[config.mk]
export PLATFORM = asap7
export DESIGN_NAME = button_debouncer
export DESIGN_NICKNAME = d
export VERILOG_FILES = /design/src/rtl/button_debouncer.sv
export SDC_FILE = /design/constraint.sdc
export NUM_CORES = 1
export LEC_CHECK = 0
export BUFFER_PORTS_ARGS = -buffer_cell BUFx4_ASAP7_75t_R
export CAP_MARGIN = 0
export CORE_UTILIZATION = 50
export CORNER = BC
export DETAILED_ROUTE_END_ITERATION = 10
export PLACE_DENSITY_LB_ADDON = 0.25
export SYNTH_ARGS = -nofsm -noshare
export SYNTH_HDL_FRONTEND = slang
export SYNTH_SLANG_ARGS = --single-unit
[constraint.sdc]
# times in ps, capacitances in fF
create_clock -name CLK -period 495 [get_ports CLK]
set_input_delay 49.5 -clock CLK [delete_from_list [all_inputs] [get_ports CLK]]
set_output_delay 49.5 -clock CLK [all_outputs]
set_load 3 [all_outputs]
[src/rtl/button_debouncer.sv]
// Two-channel (up/down) push-button debouncer: 2-flop synchronizer, 4-state qualify FSM, registered level and press pulse.
// Optional auto-repeat of the press pulse is built only when the AUTO_REPEAT_EN macro is defined.
module button_debouncer #(
  parameter int unsigned DEBOUNCE_LIMIT = 250000,
  parameter int unsigned REPEAT_DELAY   = 12500000,
  parameter int unsigned REPEAT_PERIOD  = 2500000
) (
  input  logic CLK,
  input  logic i_Reset,
  input  logic i_Up_Button_Raw,
  input  logic i_Down_Button_Raw,
  output logic o_Up_Level,
  output logic o_Down_Level,
  output logic o_Up_Pulse,
  output logic o_Down_Pulse
);

  localparam int unsigned NUM_CH  = 2;
  localparam int unsigned CH_UP   = 0;
  localparam int unsigned CH_DOWN = 1;
  localparam int unsigned CNT_W   = $clog2(DEBOUNCE_LIMIT + 1);
  localparam logic [CNT_W-1:0] CNT_LAST = CNT_W'(DEBOUNCE_LIMIT - 1);

  // Elaboration-time parameter sanity checks.
  if (DEBOUNCE_LIMIT < 2) begin : g_bad_limit
    $error("button_debouncer: DEBOUNCE_LIMIT must be >= 2");
  end
  if (REPEAT_DELAY < 1 || REPEAT_PERIOD < 1) begin : g_bad_repeat
    $error("button_debouncer: REPEAT_DELAY and REPEAT_PERIOD must be >= 1");
  end

  typedef enum logic [1:0] {
    S_LOW       = 2'd0,
    S_QUAL_HIGH = 2'd1,
    S_HIGH      = 2'd2,
    S_QUAL_LOW  = 2'd3
  } state_e;

  logic [NUM_CH-1:0] raw_c;
  logic [NUM_CH-1:0] level_vec;
  logic [NUM_CH-1:0] pulse_vec;

  assign raw_c = {i_Down_Button_Raw, i_Up_Button_Raw};

  for (genvar ch = 0; ch < NUM_CH; ch++) begin : g_ch
    logic               sync_meta;
    logic               sync_q;
    state_e             state_q;
    state_e             state_d;
    logic [CNT_W-1:0]   cnt_q;
    logic [CNT_W-1:0]   cnt_d;
    logic               level_d;
    logic               rise_c;
    logic               pulse_d;
    logic               level_q;
    logic               pulse_q;

    // Two-flop synchronizer for the asynchronous contact.
    always_ff @(posedge CLK) begin
      if (i_Reset) begin
        sync_meta <= 1'b0;
        sync_q    <= 1'b0;
      end else begin
        sync_meta <= raw_c[ch];
        sync_q    <= sync_meta;
      end
    end

    always_ff @(posedge CLK) begin
      if (i_Reset) begin
        state_q <= S_LOW;
        cnt_q   <= '0;
      end else begin
        state_q <= state_d;
        cnt_q   <= cnt_d;
      end
    end

    // Counter is zero in stable states and restarts whenever a QUAL state is (re)entered.
    always_comb begin
      state_d = state_q;
      cnt_d   = '0;
      unique case (state_q)
        S_LOW: begin
          if (sync_q) state_d = S_QUAL_HIGH;
        end
        S_QUAL_HIGH: begin
          if (!sync_q)                state_d = S_LOW;
          else if (cnt_q == CNT_LAST) state_d = S_HIGH;
          else                        cnt_d   = cnt_q + CNT_W'(1);
        end
        S_HIGH: begin
          if (!sync_q) state_d = S_QUAL_LOW;
        end
        S_QUAL_LOW: begin
          if (sync_q)                 state_d = S_HIGH;
          else if (cnt_q == CNT_LAST) state_d = S_LOW;
          else                        cnt_d   = cnt_q + CNT_W'(1);
        end
        default: begin
          state_d = S_LOW;
        end
      endcase
    end

    assign level_d = (state_d == S_HIGH) || (state_d == S_QUAL_LOW);
    assign rise_c  = level_d & ~level_q;

`ifdef AUTO_REPEAT_EN
    localparam int unsigned RPT_MAX = (REPEAT_DELAY > REPEAT_PERIOD) ? REPEAT_DELAY : REPEAT_PERIOD;
    localparam int unsigned RPT_W   = $clog2(RPT_MAX + 1);

    logic [RPT_W-1:0] rpt_cnt_q;
    logic [RPT_W-1:0] rpt_target_c;
    logic             rpt_first_q;
    logic             rpt_hold_c;
    logic             rpt_hit_c;

    // Cycles since the last emitted pulse; first interval is the delay, later ones the period.
    assign rpt_hold_c   = level_q & level_d;
    assign rpt_target_c = rpt_first_q ? RPT_W'(REPEAT_DELAY) : RPT_W'(REPEAT_PERIOD);
    assign rpt_hit_c    = rpt_hold_c && ((rpt_cnt_q + RPT_W'(1)) == rpt_target_c);

    always_ff @(posedge CLK) begin
      if (i_Reset || !rpt_hold_c) begin
        rpt_cnt_q   <= '0;
        rpt_first_q <= 1'b1;
      end else if (rpt_hit_c) begin
        rpt_cnt_q   <= '0;
        rpt_first_q <= 1'b0;
      end else begin
        rpt_cnt_q   <= rpt_cnt_q + RPT_W'(1);
      end
    end

    assign pulse_d = rise_c | rpt_hit_c;
`else
    assign pulse_d = rise_c;
`endif

    always_ff @(posedge CLK) begin
      if (i_Reset) begin
        level_q <= 1'b0;
        pulse_q <= 1'b0;
      end else begin
        level_q <= level_d;
        pulse_q <= pulse_d;
      end
    end

    assign level_vec[ch] = level_q;
    assign pulse_vec[ch] = pulse_q;
  end

  assign o_Up_Level   = level_vec[CH_UP];
  assign o_Down_Level = level_vec[CH_DOWN];
  assign o_Up_Pulse   = pulse_vec[CH_UP];
  assign o_Down_Pulse = pulse_vec[CH_DOWN];

endmodule

==> results.tsv, run 1 <==
metric	value	unit
critPathSlowestCell	OR4x1_ASAP7_75t_R	
synthToLayoutAreaGrowth	8.036	%
worst-slew-pin-transition	73.42	ps
number_of_cells_traversed_by_the_worst_hold_path	2	
dr.first_iter.drc_count	26	
grt_pass1_vias	1744	
dp_worst_setup_slack	262.3	ps
htreeDepth	2	
post_cts.resized_instances	0	
power.density	7440	mW/mm²
cts-buffers-inserted	5	
synth_top_cell_by_area	DFFHQNx1_ASAP7_75t_R	
core.rowCount	28	
timing_max_transition_violations_final	0	
dr_drc_count	0	
hold_end	g_ch[0].sync_q$_SDFF_PP0_	
power.ir.vdd_worst	1.712	mV
core-area	59.19	µm²
finalWorstPathRequiredPeriod	228.4	ps
synthesis.area	31.03	µm²
post_dp_cell_area	32.37	µm²
viasPerCell	6.660	
antenna-diode-count	0	
seq_area_frac_synth	43.23	%
postCtsSetupBuffers	0	
placement.io_buffers	7	
ordered_list_of_cells_on_the_worst_path	OR4x1 > OR5x1 > OA21x2 > OA211x2	
clockRootBuffer	BUFx2_ASAP7_75t_R	
critPathMaxFanout	16	
regToRegStartpoint	g_ch[1].cnt_q[0]$_SDFF_PP0_	
setup_total_negative_slack	0	ps
grt_max_degree	18	
skew	3.696	ps
ctsLongestPathBuffers	2	
timing.hold.worst.start	i_Reset	
hold_path_class	in -> reg	
yosys_warnings	1	
setup.worst_path.start_class	flop	
top_signal_layer_used	M5	
wirelength_m2	193	µm
synth-seq-cells	46	
die_ht	9.877	µm
worst-endpoint-required	536	ps
floorplan.die.width	9.877	µm
worstPathBufferInverterCount	0	
grt_first_pass_wirelength	732	µm
place.gp.congestion	0.5310	
most_frequently_used_cell_type_in_the_post_synthesis_netlist	DFFHQNx1_ASAP7_75t_R	
drive_above_1_share	24.02	%
worstSkewPairLatency	41	ps
reg2reg_slack	267	ps
post-route-worst-setup-slack	266.6	ps
fillers	299	
groute.usage.overall	5.645	%
iteration_count_of_the_initial_detailed_routing_pass	4	
postSynth.topFlopCell	DFFHQNx1_ASAP7_75t_R	
io_pins	8	
postSynthAreaPerCell	0.1373	µm²
antenna_violating_nets_post_route	0	
synthesis.nets	230	
crit_arrival	269	ps
unrepaired_setup_endpoints_after_global_routing	no	
final-setup-viol-count	0	
max_stage_delay	57	ps
synthDistinctLibCells	26	
clk_transition_reported_paths	31	ps
cts_hold_buffers	0	
async_reset_ff_share	0	%
cts_sinks	46	
worst-r2r-cell-count	4	
routed_wire_length_per_instance	1.505	µm
timing.rr.end	g_ch[1].cnt_q[7]$_SDFF_PP0_	
drt-total-wl	429	µm
static-leakage-power	18.87	nW
detailroute.wirelength.m4	39	µm
synth_cells	226	
cp_top_family	simple AND/OR/NAND/NOR gates	
synth_common_cells	46 x DFFHQNx1_ASAP7_75t_R, 22 x INVx1_ASAP7_75t_R, 19 x AND3x1_ASAP7_75t_R	
cts_tree	built	
synth_top_cells_by_area	DFFHQNx1_ASAP7_75t_R 43%, OR4x1_ASAP7_75t_R 5.9%, AND3x1_ASAP7_75t_R 5.4%, NAND2x1_ASAP7_75t_R 4.2%, OR3x1_ASAP7_75t_R 4.2%	
final_cell_area	33.52	µm²
worstSetupEndpointType	flop	
design.final.nets	232	
synth.top_cell.area_share	43.23	%
vias	1898	
globalRoute.totalOverflow	0	
criticalPathCategory	reg -> reg	
slew_headroom	77.06	%
result_of_the_run	complete, no violations	
dpl.hpwl	316.7	µm
min_period_over_period	46.14	%
max_freq	4.378	GHz
fin_worst_hold_slack	22.61	ps
start_util	52.41	%
fp.dieArea	97.56	µm²
wl_m3	190	µm
maxCapViolations	0	
final_hold_viol_count	0	
report_power, final:
part / switching, mW / total, mW / leakage [nW] / internal (mW)
clock network: 0.0464 / 0.106 / 0.989 / 0.0593
logic: 0.00162 / 0.00336 / 10.3 / 0.00174
registers: 0.000622 / 0.140 / 7.57 / 0.140
total: 0.0486 / 0.249 / 18.9 / 0.201
final cells by class:
type                            count  area, µm²  area share (%)
Clock buffer                        8      1.152           3.436
Timing Repair Buffer                7     0.7144           2.131
Tap cell                           56      1.633           4.872
Sequential cell                    46      13.41           40.02
Inverter                           22     0.9623           2.871
Multi-Input combinational cell    146      15.64           46.67
kinds of logic after synthesis:
kind of cell	after synthesis	share of synthesized area, %
AO/OA/AOI/OAI	24	10.34
flip-flops	46	43.23
XOR/XNOR	10	5.169
AND/OR/NAND/NOR	112	34.92
buffers and inverters	34	6.344
cells in the final DEF (no fill, tap or decap):
| cell type | synthesis | final |
|---|---|---|
| NOR2x1_ASAP7_75t_R | 8 | 8 |
| NAND2x1_ASAP7_75t_R | 15 | 15 |
| OR2x2_ASAP7_75t_R | 3 | 3 |
| OR5x1_ASAP7_75t_R | 7 | 7 |
| BUFx4f_ASAP7_75t_R | 1 | 1 |
| AO21x1_ASAP7_75t_R | 1 | 1 |
| BUFx24_ASAP7_75t_R | 0 | 1 |
| XOR2x2_ASAP7_75t_R | 6 | 6 |
| DFFHQNx1_ASAP7_75t_R | 46 | 46 |
| BUFx12_ASAP7_75t_R | 0 | 1 |
| OA21x2_ASAP7_75t_R | 1 | 1 |
| AND3x1_ASAP7_75t_R | 19 | 19 |
| AO31x2_ASAP7_75t_R | 3 | 3 |
| AND3x2_ASAP7_75t_R | 2 | 2 |
| BUFx2_ASAP7_75t_R | 9 | 5 |
| BUFx4_ASAP7_75t_R | 0 | 7 |
| OA211x2_ASAP7_75t_R | 7 | 7 |
| OR4x1_ASAP7_75t_R | 18 | 18 |
| AND2x2_ASAP7_75t_R | 13 | 13 |
| OA31x2_ASAP7_75t_R | 1 | 1 |
| NOR3x1_ASAP7_75t_R | 6 | 6 |
| AND4x1_ASAP7_75t_R | 5 | 5 |
| OAI21x1_ASAP7_75t_R | 11 | 11 |
| OR3x1_ASAP7_75t_R | 15 | 15 |
| AND5x1_ASAP7_75t_R | 1 | 1 |
| INVx1_ASAP7_75t_R | 22 | 22 |
| XNOR2x2_ASAP7_75t_R | 4 | 4 |
per-stage QoR:
step / utilization (%) / power [mW] / instances
final: 56.63 / 0.2494 / 285
after global routing: 56.63 / 0.2546 / 285
after CTS: 56.63 / 0.2507 / 285
after detailed placement: 54.68 / 0.1494 / 277
after global placement: 54.68 / 0.1493 / 277
after floorplan: - / 0.1484 / 226
worst max path at each step:
stage / from / to / slack [ps] / cells after the start
after CTS: g_ch[1].cnt_q[0]$_SDFF_PP0_ / g_ch[1].cnt_q[7]$_SDFF_PP0_ / 267 / 4
after global placement: g_ch[1].cnt_q[0]$_SDFF_PP0_ / g_ch[1].cnt_q[17]$_SDFF_PP0_ / 265 / 4
after detailed placement: g_ch[1].cnt_q[0]$_SDFF_PP0_ / g_ch[1].cnt_q[16]$_SDFF_PP0_ / 262 / 4
final: g_ch[1].cnt_q[0]$_SDFF_PP0_ / g_ch[1].cnt_q[7]$_SDFF_PP0_ / 267 / 4
after global routing: g_ch[1].cnt_q[0]$_SDFF_PP0_ / g_ch[1].cnt_q[7]$_SDFF_PP0_ / 258 / 4
after floorplan: g_ch[0].cnt_q[2]$_SDFF_PP0_ / g_ch[0].cnt_q[16]$_SDFF_PP0_ / 293 / 5
routing by layer:
layer / GRT usage (%) / vias up
M7: 0 / -
M1: - / 794
M2: 13.96 / 1025
M4: 2.108 / 6
M3: 10.10 / 73
M6: 0 / 0
M5: 1.421 / 0
flip-flops by register name, indices dropped and copies added (netlist names):
signal          flops
g_ch.cnt_q         36
g_ch.state_q        4
g_ch.sync_meta      2
g_ch.sync_q         2
o_Down_Pulse        1
o_Up_Pulse          1
(Power assumes the default switching activity.)
==> run 2, diff against run 1 <==
- ABC_AREA: unset -> 1
- clock period: 495 -> 240 ps (I/O delays scaled with it)
==> run 2 against run 1 <==
Compared with the run above: die area rose by 8.3%; first-iteration DRC count is 12% higher; synthesized cell count increased by 17%; utilization down 0.27 points; via count up 0.26%; hold slack lost 18 ps; total power rose by 86%.
==> results.tsv, run 2 <==
metric	value	unit	change
result_of_the_run	complete, no violations		unchanged
final_cell_area	37.47	µm²	was 33.52 µm²
synth_common_cells	46 x DFFHQNx1_ASAP7_75t_R, 38 x NOR2x1_ASAP7_75t_R, 37 x INVx1_ASAP7_75t_R		was 46 x DFFHQNx1_ASAP7_75t_R, 22 x INVx1_ASAP7_75t_R, 19 x AND3x1_ASAP7_75t_R
placement.io_buffers	7		unchanged
critPathMaxFanout	5		was 16
cts_hold_buffers	3		was 0
synthToLayoutAreaGrowth	9.314	%	was 8.036%
groute.usage.overall	5.144	%	was 5.645%
postSynth.topFlopCell	DFFHQNx1_ASAP7_75t_R		unchanged
postCtsSetupBuffers	0		unchanged
ctsLongestPathBuffers	2		unchanged
fp.dieArea	105.7	µm²	was 97.56 µm²
worst-slew-pin-transition	88.47	ps	was 73.42 ps
place.gp.congestion	0.5111		was 0.5310
worstSetupEndpointType	flop		unchanged
max_freq	4.930	GHz	was 4.378 GHz
max_stage_delay	56	ps	was 57 ps
top_regs	g_ch.cnt_q: 36 flops, g_ch.state_q: 4 flops		unchanged
grt_first_pass_wirelength	734	µm	was 732 µm
viasPerCell	5.581		was 6.660
post-route-worst-setup-slack	37.18	ps	was 266.6 ps
reg2reg_slack	37	ps	was 267 ps
skew	4.258	ps	was 3.696 ps
cts_tree	built		unchanged
finalWorstPathRequiredPeriod	202.8	ps	was 228.4 ps
synthDistinctLibCells	27		was 26
dr.first_iter.drc_count	29		was 26
cp_top_family	simple AND/OR/NAND/NOR gates		unchanged
setup.worst_path.start_class	flop		unchanged
final_common_cell	DFFHQNx1_ASAP7_75t_R		unchanged
seq_area_frac_synth	39.13	%	was 43.23%
core.rowCount	30		was 28
routed_wire_length_per_instance	1.170	µm	was 1.505 µm
async_reset_ff_share	0	%	unchanged
clk_transition_reported_paths	30	ps	was 31 ps
iteration_count_of_the_initial_detailed_routing_pass	3		was 4
power.density	12350	mW/mm²	was 7440 mW/mm²
dp_worst_setup_slack	34.58	ps	was 262.3 ps
critPathSlowestCell	DFFHQNx1_ASAP7_75t_R		was OR4x1_ASAP7_75t_R
antenna_violating_nets_post_route	0		unchanged
io_pins	8		unchanged
globalRoute.totalOverflow	0		unchanged
grt_pass1_vias	1796		was 1744
synth.top_cell.area_share	39.13	%	was 43.23%
maxCapViolations	0		unchanged
vias	1903		was 1898
ordered_list_of_cells_on_the_worst_path	NOR2x2 > NAND2x1 > NOR2x2 > NAND2x2 > NOR2x2 > NAND2x1 > NOR2x1 > NOR3x1		was OR4x1 > OR5x1 > OA21x2 > OA211x2
drive_above_1_share	26.33	%	was 24.02%
regMostFlops	g_ch.cnt_q		unchanged
criticalPathCategory	reg -> reg		unchanged
postSynthAreaPerCell	0.1294	µm²	was 0.1373 µm²
worst-endpoint-required	271	ps	was 536 ps
synthesis.area	34.28	µm²	was 31.03 µm²
worstPathBufferInverterCount	0		unchanged
antenna-diode-count	0		unchanged
min_period_over_period	84.51	%	was 46.14%
post_dp_cell_area	36.46	µm²	was 32.37 µm²
power.ir.vdd_worst	2.258	mV	was 1.712 mV
hold_path_class	in -> reg		unchanged
final-setup-viol-count	0		unchanged
dr_drc_count	0		unchanged
synth-seq-cells	46		unchanged
cts-buffers-inserted	5		unchanged
synth_top_cell_by_area	DFFHQNx1_ASAP7_75t_R		unchanged
synthesis.nets	269		was 230
cts_sinks	46		unchanged
clockRootBuffer	BUFx2_ASAP7_75t_R		unchanged
worstSkewPairLatency	41	ps	about the same
core-area	66.48	µm²	was 59.19 µm²
final_hold_viol_count	0		unchanged
most_frequently_used_cell_type_in_the_post_synthesis_netlist	DFFHQNx1_ASAP7_75t_R		unchanged
start_util	51.56	%	was 52.41%
synth_top_cells_by_area	DFFHQNx1_ASAP7_75t_R 39%, NOR2x1_ASAP7_75t_R 9.7%, NAND2x1_ASAP7_75t_R 9.2%, AND2x2_ASAP7_75t_R 4.8%, INVx1_ASAP7_75t_R 4.7%		was DFFHQNx1_ASAP7_75t_R 43%, OR4x1_ASAP7_75t_R 5.9%, AND3x1_ASAP7_75t_R 5.4%, NAND2x1_ASAP7_75t_R 4.2%, OR3x1_ASAP7_75t_R 4.2%
slew_headroom	72.35	%	was 77.06%
unrepaired_setup_endpoints_after_global_routing	no		unchanged
largest_register_ff_count	36		unchanged
yosys_warnings	1		unchanged
htreeDepth	2		unchanged
drt-total-wl	399	µm	was 429 µm
timing_max_transition_violations_final	0		unchanged
die_ht	10.28	µm	was 9.877 µm
synth_cells	265		was 226
post_cts.resized_instances	0		unchanged
mostFrequentLayoutCells	46 x DFFHQNx1_ASAP7_75t_R, 38 x NOR2x1_ASAP7_75t_R, 37 x INVx1_ASAP7_75t_R, 36 x NAND2x1_ASAP7_75t_R, 19 x AND2x2_ASAP7_75t_R		was 46 x DFFHQNx1_ASAP7_75t_R, 22 x INVx1_ASAP7_75t_R, 19 x AND3x1_ASAP7_75t_R, 18 x OR4x1_ASAP7_75t_R
dpl.hpwl	311.2	µm	was 316.7 µm
floorplan.die.width	10.28	µm	was 9.877 µm
setup_total_negative_slack	0	ps	unchanged
crit_arrival	234	ps	was 269 ps
most_common_cell_type_on_the_critical_path	NOR2x2_ASAP7_75t_R		
design.final.nets	284		was 232
static-leakage-power	21.91	nW	was 18.87 nW
grt_max_degree	17		was 18
## run 2: report_power, final
part,switching [mW],internal [mW],total [mW]
clock network,0.0928,0.0718,0.165
registers,0.00122,0.288,0.289
logic,0.00441,0.00455,0.00897
total,0.0984,0.365,0.463
## run 2: worst paths after layout
kind                                 from                            end  cells past startpoint
min                               i_Reset  g_ch[0].state_q[1]$_SDFF_PP0_                      3
max reg2reg   g_ch[0].cnt_q[0]$_SDFF_PP0_   g_ch[0].cnt_q[17]$_SDFF_PP0_                      8
max           g_ch[0].cnt_q[0]$_SDFF_PP0_   g_ch[0].cnt_q[17]$_SDFF_PP0_                      8
min reg2reg  g_ch[0].sync_meta$_SDFF_PP0_      g_ch[0].sync_q$_SDFF_PP0_                      1
## run 2: kinds of logic (layout without fill, tap and decap cells)
group / count (synthesis) / in the layout / share of synthesized area, %
simple gates: 142 / 142 / 42.19
xor+xnor: 11 / 11 / 5.147
compound gates: 22 / 22 / 6.933
flops: 46 / 46 / 39.13
buf+inv: 44 / 60 / 6.593
## run 2: worst min-delay path: stages
cell                 delay (ps)
BUFx2_ASAP7_75t_R            10
BUFx4_ASAP7_75t_R            19
AOI21x1_ASAP7_75t_R           6
## run 2: final cells by class
cell class / instances / area, µm²
inverters: 41 / 1.895
repair buffers: 11 / 1.021
well taps: 60 / 1.750
multi-input cells: 175 / 18.60
flip-flops and latches: 46 / 13.41
clock buffers: 8 / 0.7873
fillers: 357 / 29.01
## run 2: metrics by stage
| stage | cells | hold slack [ps] | power (mW) | util (%) |
|---|---|---|---|---|
| 6_report | 341 | 4.124 | 0.4629 | 56.36 |
| 3_5_place_dp | 330 | 33.56 | 0.3089 | 54.85 |
| 5_1_grt | 341 | 3.075 | 0.4725 | 56.36 |
| 4_1_cts | 341 | 3.955 | 0.4658 | 56.36 |
| 3_3_place_gp | 330 | 34.01 | 0.3089 | 54.85 |
| 2_1_floorplan | 265 | 26.15 | 0.3078 | - |
## run 2: metal layers
layer	vias up	track usage, %	part of all wire [%]	routed length [µm]
M7	-	0	0	0
M6	0	0	0	0
M5	0	1.558	1.8	7
M4	8	1.946	4.5	18
M3	40	8.735	43	172
M2	1010	13.04	50	199
M1	845	-	-	-
